This run uses the ASAP7 PDK with modified .lib files. The gates' delay, capacitance and power values were changed, so the results differ from those of the original ASAP7. The other PDK files (.lef, .gds, wire RC) are unchanged.

==> src/rtl/mem_req_sequencer.sv <==
// ============================================================================
// Module   : mem_req_sequencer
// Brief    : Front-end request sequencer of the memory controller. Accepts one
//            read/write request over a valid/ready handshake, splits the
//            address into a 3-bit bank select (to the 3-to-8 bank decoder) and
//            an in-bank offset, runs SETUP / ACCESS (with WAIT_CYCLES extra
//            access cycles) and returns the result over a response handshake.
// Options  : `define MEM_TXN_COUNT_EN to enable the completed-transaction
//            counter on txn_count; otherwise txn_count is tied to zero.
// Revision : 1.0 - initial release
// ============================================================================
`default_nettype none

module mem_req_sequencer #(
  parameter int ADDR_W      = 11,
  parameter int DATA_W      = 8,
  parameter int WAIT_CYCLES = 2
) (
  input  logic              clk,
  input  logic              reset,      // asynchronous, active-low
  input  logic              req_valid,
  output logic              req_ready,
  input  logic              req_we,
  input  logic [ADDR_W-1:0] req_addr,
  input  logic [DATA_W-1:0] req_wdata,
  output logic [2:0]        bank_sel,
  output logic [ADDR_W-4:0] mem_addr,
  output logic [DATA_W-1:0] mem_wdata,
  output logic              mem_we,
  output logic              mem_en,
  input  logic [DATA_W-1:0] mem_rdata,
  output logic              rsp_valid,
  input  logic              rsp_ready,
  output logic [DATA_W-1:0] rsp_rdata,
  output logic [15:0]       txn_count
);

  // Wait counter needs at least one bit even when no wait states are used.
  localparam int c_cnt_w = (WAIT_CYCLES > 0) ? $clog2(WAIT_CYCLES + 1) : 1;

  localparam logic [1:0] c_st_idle   = 2'd0;
  localparam logic [1:0] c_st_setup  = 2'd1;
  localparam logic [1:0] c_st_access = 2'd2;
  localparam logic [1:0] c_st_resp   = 2'd3;

  logic [1:0]         r_state;
  logic [1:0]         w_next_state;
  logic [c_cnt_w-1:0] r_cnt;
  logic               r_we;
  logic               w_accept;
  logic               w_last;

  assign w_accept = (r_state == c_st_idle) && req_valid && req_ready;
  assign w_last   = (r_cnt == '0);

  // State register.
  always_ff @(posedge clk or negedge reset) begin
    if (!reset) begin
      r_state <= c_st_idle;
    end else begin
      r_state <= w_next_state;
    end
  end

  // Next-state decode.
  always_comb begin
    w_next_state = r_state;
    case (r_state)
      c_st_idle:   if (w_accept)  w_next_state = c_st_setup;
      c_st_setup:                 w_next_state = c_st_access;
      c_st_access: if (w_last)    w_next_state = c_st_resp;
      c_st_resp:   if (rsp_ready) w_next_state = c_st_idle;
      default:                    w_next_state = c_st_idle;
    endcase
  end

  // Registered outputs, request latch and wait counter, driven per state.
  always_ff @(posedge clk or negedge reset) begin
    if (!reset) begin
      req_ready <= 1'b0;
      bank_sel  <= 3'd0;
      mem_addr  <= '0;
      mem_wdata <= '0;
      mem_we    <= 1'b0;
      mem_en    <= 1'b0;
      rsp_valid <= 1'b0;
      rsp_rdata <= '0;
      r_we      <= 1'b0;
      r_cnt     <= '0;
    end else begin
      case (r_state)
        c_st_idle: begin
          if (w_accept) begin
            bank_sel  <= req_addr[ADDR_W-1 -: 3];
            mem_addr  <= req_addr[ADDR_W-4:0];
            mem_wdata <= req_wdata;
            r_we      <= req_we;
            req_ready <= 1'b0;
          end else begin
            // Also raises ready on the first edge after reset release.
            req_ready <= 1'b1;
          end
        end
        c_st_setup: begin
          // Address/bank were stable for this cycle; start the access.
          r_cnt  <= c_cnt_w'(WAIT_CYCLES);
          mem_en <= 1'b1;
          mem_we <= r_we;
        end
        c_st_access: begin
          if (w_last) begin
            rsp_rdata <= r_we ? '0 : mem_rdata;
            mem_en    <= 1'b0;
            mem_we    <= 1'b0;
            rsp_valid <= 1'b1;
          end else begin
            r_cnt <= r_cnt - c_cnt_w'(1);
          end
        end
        c_st_resp: begin
          if (rsp_ready) begin
            rsp_valid <= 1'b0;
            req_ready <= 1'b1;
          end
        end
        default: begin
          req_ready <= 1'b0;
        end
      endcase
    end
  end

`ifdef MEM_TXN_COUNT_EN
  // Count completed response handshakes; wraps naturally at 16 bits.
  always_ff @(posedge clk or negedge reset) begin
    if (!reset) begin
      txn_count <= 16'd0;
    end else if (rsp_valid && rsp_ready) begin
      txn_count <= txn_count + 16'd1;
    end
  end
`else
  assign txn_count = 16'd0;
`endif

endmodule

`default_nettype wire

==> config.mk <==
export PLATFORM = asap7
export DESIGN_NAME = mem_req_sequencer
export DESIGN_NICKNAME = d
export VERILOG_FILES = /design/src/rtl/mem_req_sequencer.sv
export SDC_FILE = /design/constraint.sdc
export NUM_CORES = 1
export LEC_CHECK = 0
export ABC_AREA = 1
export BUFFER_PORTS_ARGS = -buffer_cell BUFx2_ASAP7_75t_R
export CAP_MARGIN = 20
export CORE_ASPECT_RATIO = 1.75
export CORE_UTILIZATION = 51
export CORNER = WC
export CTS_CLUSTER_DIAMETER = 20
export DETAILED_ROUTE_END_ITERATION = 12
export PLACE_DENSITY_LB_ADDON = 0.25
export SYNTH_ARGS = -nofsm -noshare
export SYNTH_HDL_FRONTEND = slang
export SYNTH_SLANG_ARGS = --single-unit
export WC_NLDM_LIB_FILES = /design/modified/asap7sc7p5t_AO_RVT_SS_nldm_211120.lib /design/modified/asap7sc7p5t_INVBUF_RVT_SS_nldm_220122.lib /design/modified/asap7sc7p5t_OA_RVT_SS_nldm_211120.lib /design/modified/asap7sc7p5t_SIMPLE_RVT_SS_nldm_211120.lib /design/modified/asap7sc7p5t_SEQ_RVT_SS_nldm_220123.lib
==> constraint.sdc <==
# times in ps, capacitances in fF
create_clock -name clk -period 570 [get_ports clk]
set_clock_uncertainty 5 [all_clocks]
set_input_delay 114 -clock clk [delete_from_list [all_inputs] [get_ports clk]]
set_output_delay 114 -clock clk [all_outputs]
set_load 1 [all_outputs]
==> asap7_excerpts/config.mk <==
# Excerpt of asap7/config.mk
# The design's config.mk overrides what is set with ?=.
export DONT_USE_CELLS          = *x1p*_ASAP7* *xp*_ASAP7*
export DONT_USE_CELLS          += SDF* ICG*
export PLACE_DENSITY ?= 0.60
export MIN_ROUTING_LAYER       ?= M2
export MIN_CLK_ROUTING_LAYER   ?= M4
export MAX_ROUTING_LAYER       ?= M7
==> asap7_excerpts/tech.lef <==
# Excerpt of asap7/lef/asap7_tech_1x_201209.lef
LAYER M2
  TYPE ROUTING ;
  DIRECTION HORIZONTAL ;
  WIDTH 0.018 ;
  PITCH 0.045 0.036 ;
END M2
LAYER M3
  TYPE ROUTING ;
  DIRECTION VERTICAL ;
  PITCH 0.036 ;
  WIDTH 0.018 ;
END M3
LAYER M4
  TYPE ROUTING ;
  DIRECTION HORIZONTAL ;
  PITCH 0.048 ;
  WIDTH 0.024 ;
END M4
LAYER M5
  TYPE ROUTING ;
  DIRECTION VERTICAL ;
  PITCH 0.048 ;
  WIDTH 0.024 ;
END M5
LAYER M6
  TYPE ROUTING ;
  DIRECTION HORIZONTAL ;
  PITCH 0.064 ;
  WIDTH 0.032 ;
END M6
LAYER M7
  TYPE ROUTING ;
  DIRECTION VERTICAL ;
  PITCH 0.064 ;
  WIDTH 0.032 ;
  TYPE ROUTING ;
  DIRECTION VERTICAL ;
END M7
# Excerpt of asap7/lef/asap7sc7p5t_28_R_1x_220121a.lef
SITE asap7sc7p5t
  CLASS CORE ;
  SIZE 0.054 BY 0.270 ;
END asap7sc7p5t
==> asap7_excerpts/setRC.tcl <==
# Excerpt of asap7/setRC.tcl
# Resistance in kohm and capacitance in fF, per um of wire. Final timing uses extracted values instead.
set_layer_rc -layer M2 -resistance 4.62311E-02 -capacitance 1.84542E-01
set_layer_rc -layer M3 -resistance 3.63251E-02 -capacitance 1.53955E-01
set_layer_rc -layer M4 -resistance 2.03083E-02 -capacitance 1.89434E-01
set_layer_rc -layer M5 -resistance 1.93005E-02 -capacitance 1.71593E-01
set_layer_rc -layer M6 -resistance 1.18619E-02 -capacitance 1.76146E-01
set_layer_rc -layer M7 -resistance 1.25311E-02 -capacitance 1.47030E-01
set_wire_rc -signal -resistance 3.23151E-02 -capacitance 1.73323E-01
set_wire_rc -clock -resistance 5.13971E-02 -capacitance 1.44549E-01
==> asap7_excerpts/modified/cells.lib <==
/* modified .lib: these are not the original PDK's values */
/* An excerpt, not the whole library; the values are the modified ones that the flow read. It holds,
   for a selection of cell families, the type with the most total area after synthesis of the first
   run. Some cells of the worst setup path after synthesis of the first run are included. Some of
   that path's arcs have their delay table, with only the index points near the path's slews and
   loads. Of an arc's conditions, only those that set its delay on the path are kept. Further tables
   are examples, with their first few index points only. Units and nominal conditions, the same in
   each file, are given once. Everything else is left out. */
/* /design/modified/asap7sc7p5t_AO_RVT_SS_nldm_211120.lib (modified) */
library (asap7sc7p5t_AO_RVT_SS_nldm_211120) {
  delay_model : table_lookup;
  capacitive_load_unit (1,ff);
  leakage_power_unit : "1pW";
  time_unit : "1ps";
  voltage_unit : "1V";
  input_threshold_pct_fall : 50;
  input_threshold_pct_rise : 50;
  nom_voltage : 0.63;
  output_threshold_pct_fall : 50;
  output_threshold_pct_rise : 50;
  slew_lower_threshold_pct_fall : 10;
  slew_lower_threshold_pct_rise : 10;
  slew_upper_threshold_pct_fall : 90;
  slew_upper_threshold_pct_rise : 90;
  lu_table_template (delay_template_7x7_x1) {
    variable_1 : input_net_transition;
    variable_2 : total_output_net_capacitance;
  }
  cell (AO21x1_ASAP7_75t_R) {
    area : 0.08748;
    leakage_power () {
      value : 2808.2;
    }
    pin (Y) {
      direction : output;
      function : "(A1 * A2) + (B)";
      timing () {
        related_pin : "A1";
        timing_sense : positive_unate;
        timing_type : combinational;
        cell_rise (delay_template_7x7_x1) {
          index_1 ("5, 10");
          index_2 ("0.72, 1.44, 2.88");
          values ( \
            "32.8707, 39.8654, 52.7523", \
            "34.5528, 41.5517, 54.4367" \
          );
        }
      }
    }
    pin (A1) {
      direction : input;
      capacitance : 0.560812;
    }
    pin (A2) {
      direction : input;
      capacitance : 0.575795;
    }
    pin (B) {
      direction : input;
      capacitance : 0.576764;
    }
  }
}
/* /design/modified/asap7sc7p5t_INVBUF_RVT_SS_nldm_220122.lib (modified) */
library (asap7sc7p5t_INVBUF_RVT_SS_nldm_211120) {
  lu_table_template (delay_template_7x7_x1) {
    variable_1 : input_net_transition;
    variable_2 : total_output_net_capacitance;
  }
  power_lut_template (power_template_7x7_x1) {
    variable_1 : input_transition_time;
    variable_2 : total_output_net_capacitance;
  }
  cell (BUFx2_ASAP7_75t_R) {
    area : 0.0729;
    leakage_power () {
      value : 1621.87;
    }
    pin (Y) {
      direction : output;
      function : "A";
    }
    pin (A) {
      direction : input;
      capacitance : 0.460915;
    }
  }
  cell (BUFx6f_ASAP7_75t_R) {
    area : 0.1458;
    pin (Y) {
      direction : output;
      function : "A";
      timing () {
        related_pin : "A";
        timing_sense : positive_unate;
        timing_type : combinational;
        cell_rise (delay_template_7x7_x1) {
          index_1 ("20, 40");
          index_2 ("5.76, 11.52, 23.04");
          values ( \
            "48.3513, 59.1464, 79.7254", \
            "58.9868, 69.9373, 90.5018" \
          );
        }
      }
    }
    pin (A) {
      direction : input;
      capacitance : 1.01851;
    }
  }
  cell (INVx1_ASAP7_75t_R) {
    area : 0.04374;
    leakage_power () {
      value : 891.019;
    }
    pin (Y) {
      direction : output;
      function : "!A";
      timing () {
        related_pin : "A";
        timing_sense : negative_unate;
        timing_type : combinational;
        cell_fall (delay_template_7x7_x1) {
          index_1 ("20, 40, 80");
          index_2 ("0.72, 1.44, 2.88");
          values ( \
            "20.648, 26.758, 37.601", \
            "27.8425, 36.4769, 49.4825", \
            "37.5481, 49.9951, 68.2431" \
          );
        }
      }
      internal_power () {
        related_pin : "A";
        rise_power (power_template_7x7_x1) {
          index_1 ("5, 10, 20");
          index_2 ("0.72, 1.44");
          values ( \
            "0.146694, 0.148959", \
            "0.142501, 0.145728", \
            "0.137696, 0.139927" \
          );
        }
      }
    }
    pin (A) {
      direction : input;
      capacitance : 0.532465;
    }
  }
  cell (INVx4_ASAP7_75t_R) {
    area : 0.08748;
    pin (Y) {
      direction : output;
      function : "!A";
      timing () {
        related_pin : "A";
        timing_sense : negative_unate;
        timing_type : combinational;
        cell_fall (delay_template_7x7_x1) {
          index_1 ("80, 160");
          index_2 ("2.88, 5.76");
          values ( \
            "35.912, 48.4403", \
            "48.2975, 65.7022" \
          );
        }
      }
    }
    pin (A) {
      direction : input;
      capacitance : 1.99726;
    }
  }
}
/* /design/modified/asap7sc7p5t_OA_RVT_SS_nldm_211120.lib (modified) */
library (asap7sc7p5t_OA_RVT_SS_nldm_211120) {
  lu_table_template (delay_template_7x7_x1) {
    variable_1 : input_net_transition;
    variable_2 : total_output_net_capacitance;
  }
  power_lut_template (power_template_7x7_x1) {
    variable_1 : input_transition_time;
    variable_2 : total_output_net_capacitance;
  }
  cell (OAI21x1_ASAP7_75t_R) {
    area : 0.11664;
    leakage_power () {
      value : 3207.47;
    }
    pin (Y) {
      direction : output;
      function : "(!A1 * !A2) + (!B)";
      timing () {
        related_pin : "B";
        timing_sense : negative_unate;
        timing_type : combinational;
        when : "(!A1 * A2)";
        cell_rise (delay_template_7x7_x1) {
          index_1 ("10, 20, 40");
          index_2 ("0.72, 1.44, 2.88");
          values ( \
            "12.0025, 14.9332, 20.7281", \
            "15.7524, 19.3182, 25.0906", \
            "20.7937, 25.7738, 33.483" \
          );
        }
      }
      internal_power () {
        related_pin : "B";
        when : "(!A1 * A2)";
        rise_power (power_template_7x7_x1) {
          index_1 ("5, 10");
          index_2 ("0.72, 1.44, 2.88");
          values ( \
            "0.294154, 0.297834, 0.301064", \
            "0.288925, 0.292598, 0.297805" \
          );
        }
      }
    }
    pin (A1) {
      direction : input;
      capacitance : 1.20304;
    }
    pin (A2) {
      direction : input;
      capacitance : 1.02301;
    }
    pin (B) {
      direction : input;
      capacitance : 1.36605;
    }
  }
}
/* /design/modified/asap7sc7p5t_SIMPLE_RVT_SS_nldm_211120.lib (modified) */
library (asap7sc7p5t_SIMPLE_RVT_SS_nldm_211120) {
  lu_table_template (delay_template_7x7_x1) {
    variable_1 : input_net_transition;
    variable_2 : total_output_net_capacitance;
  }
  cell (AND3x1_ASAP7_75t_R) {
    area : 0.08748;
    leakage_power () {
      value : 1266.55;
    }
    pin (Y) {
      direction : output;
      function : "(A * B * C)";
      timing () {
        related_pin : "B";
        timing_sense : positive_unate;
        timing_type : combinational;
        cell_rise (delay_template_7x7_x1) {
          index_1 ("20, 40");
          index_2 ("0.72, 1.44");
          values ( \
            "41.4712, 47.9921", \
            "46.7079, 53.1934" \
          );
        }
      }
    }
    pin (A) {
      direction : input;
      capacitance : 0.543181;
    }
    pin (B) {
      direction : input;
      capacitance : 0.506022;
    }
    pin (C) {
      direction : input;
      capacitance : 0.50524;
    }
  }
  cell (NOR2x2_ASAP7_75t_R) {
    area : 0.1458;
    leakage_power () {
      value : 3787.08;
    }
    pin (Y) {
      direction : output;
      function : "(!A * !B)";
      timing () {
        related_pin : "B";
        timing_sense : negative_unate;
        timing_type : combinational;
        cell_rise (delay_template_7x7_x1) {
          index_1 ("40, 80");
          index_2 ("1.44, 2.88, 5.76");
          values ( \
            "27.5878, 36.0121, 49.4027", \
            "34.1297, 45.4633, 63.4502" \
          );
        }
      }
    }
    pin (A) {
      direction : input;
      capacitance : 1.86443;
    }
    pin (B) {
      direction : input;
      capacitance : 1.98504;
    }
  }
  cell (TIEHIx1_ASAP7_75t_R) {
    area : 0.04374;
    leakage_power () {
      value : 1.85077;
    }
    pin (H) {
      direction : output;
      function : "1";
    }
  }
  cell (XNOR2x2_ASAP7_75t_R) {
    area : 0.16038;
    leakage_power () {
      value : 3706.35;
    }
    pin (Y) {
      direction : output;
      function : "(A * B) + (!A * !B)";
      timing () {
        related_pin : "A";
        timing_sense : positive_unate;
        timing_type : combinational;
        when : "B";
        cell_rise (delay_template_7x7_x1) {
          index_1 ("5, 10, 20");
          index_2 ("1.44, 2.88");
          values ( \
            "47.6943, 56.4963", \
            "49.6737, 58.4788", \
            "53.5748, 62.3638" \
          );
        }
      }
    }
    pin (A) {
      direction : input;
      capacitance : 1.0285;
    }
    pin (B) {
      direction : input;
      capacitance : 0.979022;
    }
  }
}
/* /design/modified/asap7sc7p5t_SEQ_RVT_SS_nldm_220123.lib (modified) */
library (asap7sc7p5t_SEQ_RVT_SS_nldm_220123) {
  lu_table_template (delay_template_7x7) {
    variable_1 : input_net_transition;
    variable_2 : total_output_net_capacitance;
  }
  power_lut_template (passive_power_template_7x1) {
    variable_1 : input_transition_time;
  }
  cell (DFFASRHQNx1_ASAP7_75t_R) {
    area : 0.37908;
    leakage_power () {
      value : 4765.22;
    }
    pin (QN) {
      direction : output;
      function : "IQN";
      timing () {
        related_pin : "CLK";
        timing_sense : non_unate;
        timing_type : rising_edge;
        cell_rise (delay_template_7x7) {
          index_1 ("5, 10");
          index_2 ("5.76, 11.52");
          values ( \
            "138.433, 183.433", \
            "140.582, 185.585" \
          );
        }
      }
    }
    pin (CLK) {
      direction : input;
      capacitance : 0.47304;
      internal_power () {
        when : "(!D * !RESETN * !SETN * !QN)";
        rise_power (passive_power_template_7x1) {
          index_1 ("5, 10");
          values ( \
            "0.263212, 0.261263" \
          );
        }
      }
    }
    pin (D) {
      direction : input;
      capacitance : 0.575314;
    }
    pin (RESETN) {
      direction : input;
      capacitance : 0.767387;
    }
    pin (SETN) {
      direction : input;
      capacitance : 1.11879;
    }
    ff (IQN,IQNN) {
      clear : "!SETN";
      clocked_on : "CLK";
      next_state : "!D";
      preset : "!RESETN";
    }
  }
}
# results with the modified .lib
# Use of the excerpt's cells after synthesis of the first run
synth_cells_by_type:
  columns: ["cell", "n", "total_area_um2"]
  rows:
  - ["DFFASRHQNx1", 36, 13.647]
  - ["OAI21x1", 33, 3.849]
  - ["INVx1", 58, 2.537]
  - ["AND3x1", 23, 2.012]
  - ["BUFx2", 17, 1.239]
  - ["BUFx6f", 8, 1.166]
  - ["AO21x1", 8, 0.700]
  - ["NOR2x2", 2, 0.292]
  - ["XNOR2x2", 1, 0.160]
  - ["INVx4", 1, 0.087]
  - ["TIEHIx1", 1, 0.044]
  - ["other types (11)", 34, 3.047]
  - ["total", 222, 28.781]

# Cell delays on the worst setup path before layout of the first run
# No wires, ideal clock.
synth_launch:
  path_type: "register to register"
  launch_clk_at_ps: 0.0
synth_arcs:
  columns: ["cell", "pins", "edges", "input_slew_ps", "fanout", "load_fF", "cell_delay_ps"]
  rows:
  - ["DFFASRHQNx1", "CLK->QN", "rise->rise", 0.0, 5, 5.85, 137.0]
  - ["INVx4", "A->Y", "rise->fall", 118.3, 4, 3.64, 45.8]
  - ["NOR2x2", "B->Y", "fall->rise", 51.7, 2, 1.50, 29.9]
  - ["BUFx6f", "A->Y", "rise->rise", 38.5, 10, 5.94, 58.5]
  - ["AND3x1", "B->Y", "rise->rise", 33.9, 1, 0.53, 43.4]
  - ["INVx1", "A->Y", "rise->fall", 20.7, 1, 1.37, 26.5]
  - ["OAI21x1", "B->Y", "fall->rise", 28.7, 1, 0.58, 17.1]
synth_capture:
  t_arrival_ps: 358.1
  required_ps: 516.6
  slack_ps: 158.5

# results with the modified .lib
==> results of run 1 <==
state kept, by name, indices dropped and copies added (netlist names):
signal     flops
mem_wdata      8
r_we           1
mem_en         1
bank_sel       3
mem_we         1
r_cnt          2
r_state        2
req_ready      1
rsp_rdata      8
mem_addr       8
rsp_valid      1
cells by family after synthesis:
kind of cell              after synthesis  synth area share
other                                   2          0.003040
and+or+nand+nor                        43            0.1418
DFF                                    36            0.4742
xor gates and xnor gates                2           0.01114
buffers and inverters                  95            0.1981
AOI/OAI and AO/OA                      44            0.1717
per-layer routing:
metal / vias to the layer above / GRT usage / part of all wire
M1: 776 / - / -
M2: 978 / 0.1081 / 0.27
M3: 110 / 0.1488 / 0.51
M4: 52 / 0.03439 / 0.10
M5: 0 / 0.04384 / 0.11
M6: 0 / 0 / 0
M7: - / 0 / 0
placed cells by master, fill, tap and decap left out:
cell type    Yosys  routed
BUFx2           17      67
INVx1           58      58
DFFASRHQNx1     36      36
TIEHIx1          1      36
OAI21x1         33      33
AND3x1          23      23
TIELOx1          1      16
AND2x2          12      12
INVx2            9       9
AO21x1           8       8
NOR2x1           3       3
INVx3            2       2
NOR2x2           2       2
AND2x4           2       2
BUFx3            0       2
INVx4            1       1
XOR2x2           1       1
AND2x6           1       1
OA21x2           1       1
AOI211x1         1       1
XNOR2x2          1       1
AOI21x1          1       1
INVx5            0       1
BUFx4            0       1
BUFx6f           8       1
through the flow:
step / area, um2 / instances / util / power (W)
after floorplan: 30.97 / 272 / - / 0.0002826
after global placement: 35.28 / 382 / 0.6464 / 0.0003163
after detailed placement: 35.28 / 382 / 0.6464 / 0.0003187
after CTS: 36.00 / 390 / 0.6595 / 0.0003633
after global routing: 36.07 / 391 / 0.6608 / 0.0003741
final: 36.07 / 391 / 0.6608 / 0.0003606
where the power goes:
group / switching, W / internal, W / leakage [nW] / total [W]
clock: 0.0000204 / 0.0000258 / 10.1 / 0.0000462
sequential: 0.0000246 / 0.000119 / 99.3 / 0.000143
combinational: 0.0000720 / 0.0000988 / 278 / 0.000171
total: 0.000117 / 0.000243 / 387 / 0.000361
how the worst min path moves through the flow:
stage                      start      endpoint  slack [ps]  cells past startpoint
floorplan                  reset   bank_sel[0]          76                      0
global placement    mem_wdata[0]  mem_wdata[0]          94                      1
detailed placement  mem_wdata[1]  mem_wdata[1]          95                      1
CTS                        reset   mem_addr[0]           5                      1
global route           rsp_ready    r_state[0]          14                      3
finish              req_wdata[2]  mem_wdata[2]          22                      4
final cells by class:
cell class	count	area share
tie	52	0.06306
clock buffer	7	0.01698
multi-input combinational	89	0.2591
timing repair buffer	64	0.1302
tap	72	0.05821
clock inverter	1	0.002829
inverter	70	0.09135
sequential	36	0.3783
worst max-delay path: stages, from the launching register on:
cell	delay [ps]
DFFASRHQNx1	142
INVx1	35
BUFx2	58
repair_timing:
item	4_1_cts	5_1_grt
gates resized for setup	0	0
hold endpoints to repair	0	1
hold buffers	0	1
==> impl_metrics.tcl, run 1 <==
set metrics [dict create \
    clock_latency_ps 136 \
    via_per_inst 4.900 \
    ys_seq_area_frac 0.4742 \
    async_flop_share 1.000 \
    leakage_nw 387.3 \
    overflow 0 \
    drive_gt1_frac 0.3260 \
    antenna_cells 0 \
    critical_path_class "flip-flop to output pin" \
    power_density_mw_per_mm2 9997 \
    synth_top_area_cell "DFFASRHQNx1" \
    reg2reg_from "r_state[0]" \
    synth-seq-cells 36 \
    seq_area_um2 13.65 \
    synth_warnings 1 \
    clk_pin_slew_ps 94 \
    cts_tree "built" \
    die_h_um 11.94 \
    netlist_instances 222 \
    netlist_area_um2 28.78 \
    drt_iter0_markers 23 \
    synth_area_per_cell_um2 0.1296 \
    wirelength_um 490 \
    critPathArrivalTime_ps 372 \
    finalSetupTns_ps 0 \
    hpwl_um 401.9 \
    cts_root_buffer "BUFx2" \
    grt.total_usage 0.06844 \
    n_fill_cell 345 \
    crit_fanout 2 \
    slew_violations 0 \
    final_antenna_net_count 0 \
    tightest_slew_ps 243.4 \
    multi_input_area_um2 9.346 \
    wl_m4_um 51 \
    status "finished, final reports clean" \
    synthMostInstantiatedCell "INVx1" \
    core_um2 54.59 \
    wirelength_m2_um 132 \
    die-area_um2 91.65 \
    fin_nets 350 \
    reg2reg_depth 5 \
    ios 79 \
    pre_cts_slack_ps 115.4 \
    grt_max_degree 33 \
    vias 1916 \
    synthTopCellsByArea "DFFASRHQNx1 (47%), OAI21x1 (13%), INVx1 (8.8%)" \
    yosysTopAreaCellShare 0.4742 \
    port_buffers 62 \
    setup_viol 0 \
    clockBufferDepth 2 \
    slew_headroom 0.2395 \
    gp_congestion 0.5206 \
    grt_setup_unrepaired "false" \
    r2r-end "rsp_rdata[1]" \
    drc 0 \
    routedWlPerCell_um 1.253 \
    fp-row-count 36 \
    yosys_most_used_dff "DFFASRHQNx1" \
    die_w_um 7.678 \
    drv_cap 0 \
    whs_ps 22.17 \
    hp-class "primary input to flip-flop" \
    max_freq_mhz 2035 \
    critPathCaptureType "output pin" \
    start_kind "flip-flop" \
    period_needed_ps 491.3 \
    fin_ws_ps 78.70 \
    dr.pass1.iters 2 \
    timing.critical_path.from "mem_addr[5]" \
    numCtsBuffers 5 \
    area_growth_pct 25.33 \
    required_ps 451 \
    crit_path_end "mem_addr[5]" \
    period_share 0.8619 \
    r2r_slack_ps 91 \
    max-vdd-ir-drop_uv 4375 \
    htree_num_levels 2 \
    grt_pass1_wl_um 805 \
    grt_pass1_vias 1981 \
    ys_top_cells_by_count "INVx1 (58), DFFASRHQNx1 (36), OAI21x1 (33)" \
    m3_length_um 249 \
    start_util 0.5272 \
    clock-sinks 36 \
    hold_violations 0 \
    synth_cell_type_count 22 \
    post_cts.repair.setup_buffers 0 \
]
Power figures use the tool's default switching activity.
==> run 2, diff against run 1 <==
--- a/config.mk
+++ b/config.mk
@@ -8,12 +8,16 @@
 export ABC_AREA = 1
 export BUFFER_PORTS_ARGS = -buffer_cell BUFx2_ASAP7_75t_R
 export CAP_MARGIN = 20
+export CELL_PAD_IN_SITES_DETAIL_PLACEMENT = 1
+export CELL_PAD_IN_SITES_GLOBAL_PLACEMENT = 1
 export CORE_ASPECT_RATIO = 1.75
-export CORE_UTILIZATION = 51
+export CORE_UTILIZATION = 39
 export CORNER = WC
+export CTS_BUF_LIST = BUFx16f_ASAP7_75t_R
 export CTS_CLUSTER_DIAMETER = 20
 export DETAILED_ROUTE_END_ITERATION = 12
 export PLACE_DENSITY_LB_ADDON = 0.25
+export REMOVE_ABC_BUFFERS = 1
 export SYNTH_ARGS = -nofsm -noshare
 export SYNTH_HDL_FRONTEND = slang
 export SYNTH_SLANG_ARGS = --single-unit
# results with the modified .lib
==> run 2 against run 1 <==
Net effect: sequential power about the same; global-route usage decreased by 0.20 points; largest power group unchanged; clock power increased by 140%; highest routed layer unchanged.
==> impl_metrics.tcl, run 2 (synthesis results as in run 1) <==
set metrics [dict create \
    core_um2 71.14 \
    leakage_nw 408.5 \
    max_freq_mhz 2187 \
    post_cts.repair.setup_buffers 0 \
    hpwl_um 450 \
    antenna_cells 0 \
    hold_violations 0 \
    grt_pass1_vias 2111 \
    port_buffers 62 \
    mostFrequentLayoutCells "BUFx2 (61), INVx1 (60), DFFASRHQNx1 (36), TIEHIx1 (36), OAI21x1 (33)" \
    numCtsBuffers 5 \
    whs_ps 59.33 \
    reg2reg_depth 5 \
    cts_root_buffer "BUFx16f" \
    setup_viol 0 \
    cts_resized 0 \
    gp_congestion 0.5116 \
    die_w_um 8.493 \
    area_growth_pct 29.69 \
    clock-sinks 36 \
    critical_path_class "flip-flop to flip-flop" \
    fin_nets 349 \
    fp-row-count 41 \
    max_stage_delay_ps 149 \
    overflow 0 \
    crit_fanout 11 \
    via_per_inst 4.828 \
    utilization 0.5247 \
    drc 0 \
    ios 79 \
    clk_pin_slew_ps 23 \
    period_needed_ps 457.2 \
    tightest_slew_ps 235.6 \
    vias 1931 \
    die_h_um 13.36 \
    fin_ws_ps 112.8 \
    dr.pass1.iters 3 \
    drt_iter0_markers 6 \
    die-area_um2 113.5 \
    cp_num_cells 5 \
    grt_pass1_wl_um 929 \
    power_density_mw_per_mm2 11460 \
    required_ps 618 \
    wirelength_um 556 \
    max-vdd-ir-drop_uv 2639 \
    routedWlPerCell_um 1.390 \
    ctsHoldBuffers 0 \
    slew_violations 0 \
    final_antenna_net_count 0 \
    drv_cap 0 \
    cts_tree "built" \
    pre_cts_slack_ps 113.6 \
    path_buf_inv 2 \
    htree_num_levels 2 \
    grt.total_usage 0.06644 \
    hp-class "primary input to async pin" \
    clock_latency_ps 94 \
    critPathCaptureType "flip-flop" \
    finalSetupTns_ps 0 \
    status "finished, final reports clean" \
    grt_max_degree 31 \
    reg.largest.list "mem_addr x8, mem_wdata x8, rsp_rdata x8" \
    slew_headroom 0.2637 \
    final_common_cell "BUFx2" \
    period_share 0.8021 \
    clockBufferDepth 2 \
    cp_top_family "flip-flops" \
    start_kind "flip-flop" \
    start_util 0.4046 \
    path_cells "INVx4 -> NOR2x2 -> AND2x2 -> INVx3 -> OAI21x1" \
    drive_gt1_frac 0.3176 \
    grt_setup_unrepaired "false" \
    cp_slowest_cell "DFFASRHQNx1" \
    critPathArrivalTime_ps 505 \
]
[run 2: changes by cell type in the layout (fill, tap and decap cells not counted)]
cell	change
BUFx16f	+5
BUFx6f	-1
INVx1	+2
INVx5	-1
BUFx2	-6
BUFx4	-1
INVx2	+1
[run 2: final cells by class]
class                      instances  area [um2]
inverter                          70       3.295
clock buffer                       5       1.604
timing repair buffer              63       4.622
clock inverter                     3      0.1458
tie                               52       2.274
multi-input combinational         89       9.346
fill                             563       33.81
tap                               82       2.391
sequential                        36       13.65
[run 2: where the power goes]
part,switching [W],leakage (nW),total (W),internal [W]
sequential,0.0000247,99.3,0.000144,0.000119
clock,0.0000236,32.2,0.000112,0.0000880
combinational,0.0000729,277,0.000172,0.0000987
total,0.000121,409,0.000428,0.000306
[run 2: worst paths after layout]
check | startpoint | to | slack (ps)
setup / recovery | r_state[0] | rsp_rdata[1] | 113
hold / removal | reset | mem_wdata[5] | 59
setup reg to reg | r_state[0] | rsp_rdata[1] | 113
hold reg to reg | r_cnt[1] | r_cnt[1] | 94
max in group asynchronous | reset | bank_sel[2] | 326
min in group clk | req_wdata[4] | mem_wdata[4] | 84
[run 2: through the flow]
| stage | total power, W | instances | instance area, um2 |
|---|---|---|---|
| after detailed placement | 0.0003200 | 392 | 35.58 |
| after CTS | 0.0004315 | 400 | 37.32 |
| after global routing | 0.0004432 | 400 | 37.32 |
| after floorplan | 0.0002604 | 247 | 28.56 |
| after global placement | 0.0003177 | 392 | 35.58 |
| final | 0.0004276 | 400 | 37.32 |
[run 2: per-layer routing]
metal / part of all wire / vias to the layer above / wire, um / global-route usage
M1: - / 774 / - / -
M2: 0.30 / 1008 / 166 / 0.1080
M3: 0.51 / 102 / 283 / 0.1373
M4: 0.10 / 47 / 57 / 0.04113
M5: 0.088 / 0 / 49 / 0.04108
M6: 0 / 0 / 0 / 0
M7: 0 / - / 0 / 0
==> run 3, diff against run 2 <==
==> constraint.sdc (replaced) <==
# times in ps, capacitances in fF
create_clock -name clk -period 475 [get_ports clk]
set_clock_uncertainty 5 [all_clocks]
set_input_delay 95 -clock clk [delete_from_list [all_inputs] [get_ports clk]]
set_output_delay 95 -clock clk [all_outputs]
set_load 1 [all_outputs]
# results with the modified .lib
==> run 3 against run 2 <==
Net effect: utilization rose by 0.16 points; setup slack got worse by 75 ps; via count rose by 1.5%; critical path type unchanged; sequential share of layout area fell by 0.11 points; sequential power rose by 19%; critical path depth fell by 1.
==> impl_metrics.tcl, run 3 (synthesis results as in run 1) <==
set metrics [dict create \
    grt_max_degree 25 \
    cts_tree "built" \
    critPathCaptureType "flip-flop" \
    n_fill_cell 548 \
    grt_pass1_vias 2104 \
    vias 1959 \
    start_kind "flip-flop" \
    critical_path_class "flip-flop to flip-flop" \
    tightest_slew_ps 146.2 \
    whs_ps 16.91 \
    crit_fanout 11 \
    fin_nets 350 \
    antenna_cells 0 \
    final_common_cell "BUFx2" \
    drv_cap 0 \
    grt_pass1_wl_um 909 \
    drc 0 \
    wirelength_um 547 \
    final_area_um2 37.44 \
    numCtsBuffers 5 \
    port_buffers 62 \
    slew_headroom 0.5431 \
    fp-row-count 41 \
    slew_violations 0 \
    ios 79 \
    gp_congestion 0.5180 \
    reg.largest.list "mem_addr x8, mem_wdata x8, rsp_rdata x8" \
    utilization 0.5263 \
    start_util 0.4046 \
    via_per_inst 4.898 \
    finalSetupTns_ps 0 \
    grt.total_usage 0.06439 \
    setup_viol 0 \
    die_w_um 8.493 \
    hp-class "primary input to async pin" \
    power_density_mw_per_mm2 13750 \
    clock-sinks 36 \
    critPathArrivalTime_ps 484 \
    cts_resized 0 \
    period_share 0.9214 \
    hpwl_um 443.1 \
    drt_iter0_markers 10 \
    die_h_um 13.36 \
    htree_num_levels 2 \
    grt_setup_unrepaired "false" \
    cts_root_buffer "BUFx16f" \
    leakage_nw 411.0 \
    max-vdd-ir-drop_uv 3131 \
    routedWlPerCell_um 1.368 \
    pre_cts_slack_ps 37.38 \
    clockBufferDepth 2 \
    dr.pass1.iters 2 \
    clk_pin_slew_ps 23 \
    core_um2 71.14 \
    area_growth_pct 30.09 \
    ctsHoldBuffers 0 \
    die-area_um2 113.5 \
    final_antenna_net_count 0 \
    dpl-instance-area_um2 35.72 \
    period_needed_ps 437.7 \
    required_ps 522 \
    overflow 0 \
    clock_latency_ps 92 \
    drive_gt1_frac 0.3208 \
    hold_violations 0 \
    mostFrequentLayoutCells "BUFx2 (61), INVx1 (59), DFFASRHQNx1 (36), TIEHIx1 (36), OAI21x1 (33)" \
    max_freq_mhz 2285 \
    post_cts.repair.setup_buffers 0 \
    fin_ws_ps 37.33 \
    status "finished, final reports clean" \
]
==> run 3: path summary, 6_finish.rpt <==
kind	slack (ps)	cells after the start	start	to
worst max-delay path	37	4	r_state[1]	rsp_rdata[4]
worst min-delay path	17	1	reset	mem_wdata[5]
worst max register to register	37	4	r_state[1]	rsp_rdata[4]
worst min register to register	95	1	mem_addr[7]	mem_addr[7]
max in group asynchronous	292	2	reset	r_state[0]
min in group clk	67	4	req_wdata[4]	mem_wdata[4]
==> run 3: final cells by class <==
class	instances	area (um2)	share of cell area
Clock buffer	5	1.604	0.04283
Clock inverter	2	0.1166	0.003115
Inverter	70	3.295	0.08801
Multi-Input combinational cell	89	9.346	0.2496
Sequential cell	36	13.65	0.3645
Tap cell	82	2.391	0.06386
Tie cell	52	2.274	0.06075
Timing Repair Buffer	64	4.768	0.1273
==> run 3: worst max-delay path, cell delays in order (launching register included) <==
cell and delay (ps):
DFFASRHQNx1 163, NOR2x2 78, AND2x2 65, INVx3 49, OAI21x1 36
==> run 3: routing by layer <==
layer / GRT usage / share of wire / wire length, um / vias to the layer above
M1: - / - / - / 775
M4: 0.03542 / 0.099 / 54 / 48
M2: 0.1085 / 0.31 / 172 / 1038
M5: 0.03516 / 0.077 / 42 / 2
M7: 0 / 0 / 0 / -
M6: 0 / 0 / 0 / 0
M3: 0.1368 / 0.51 / 278 / 96
==> run 3: power by group <==
| group | switching (W) | internal (W) | total (W) |
|---|---|---|---|
| logic | 0.0000885 | 0.000121 | 0.000209 |
| registers | 0.0000286 | 0.000143 | 0.000172 |
| clock network | 0.0000279 | 0.000106 | 0.000134 |
| total | 0.000145 | 0.000369 | 0.000515 |
==> run 3: metrics by stage <==
step	total power, W	instances
floorplan	0.0003124	247
global placement	0.0003827	393
detailed placement	0.0003864	393
CTS	0.0005200	400
global route	0.0005341	400
finish	0.0005147	400
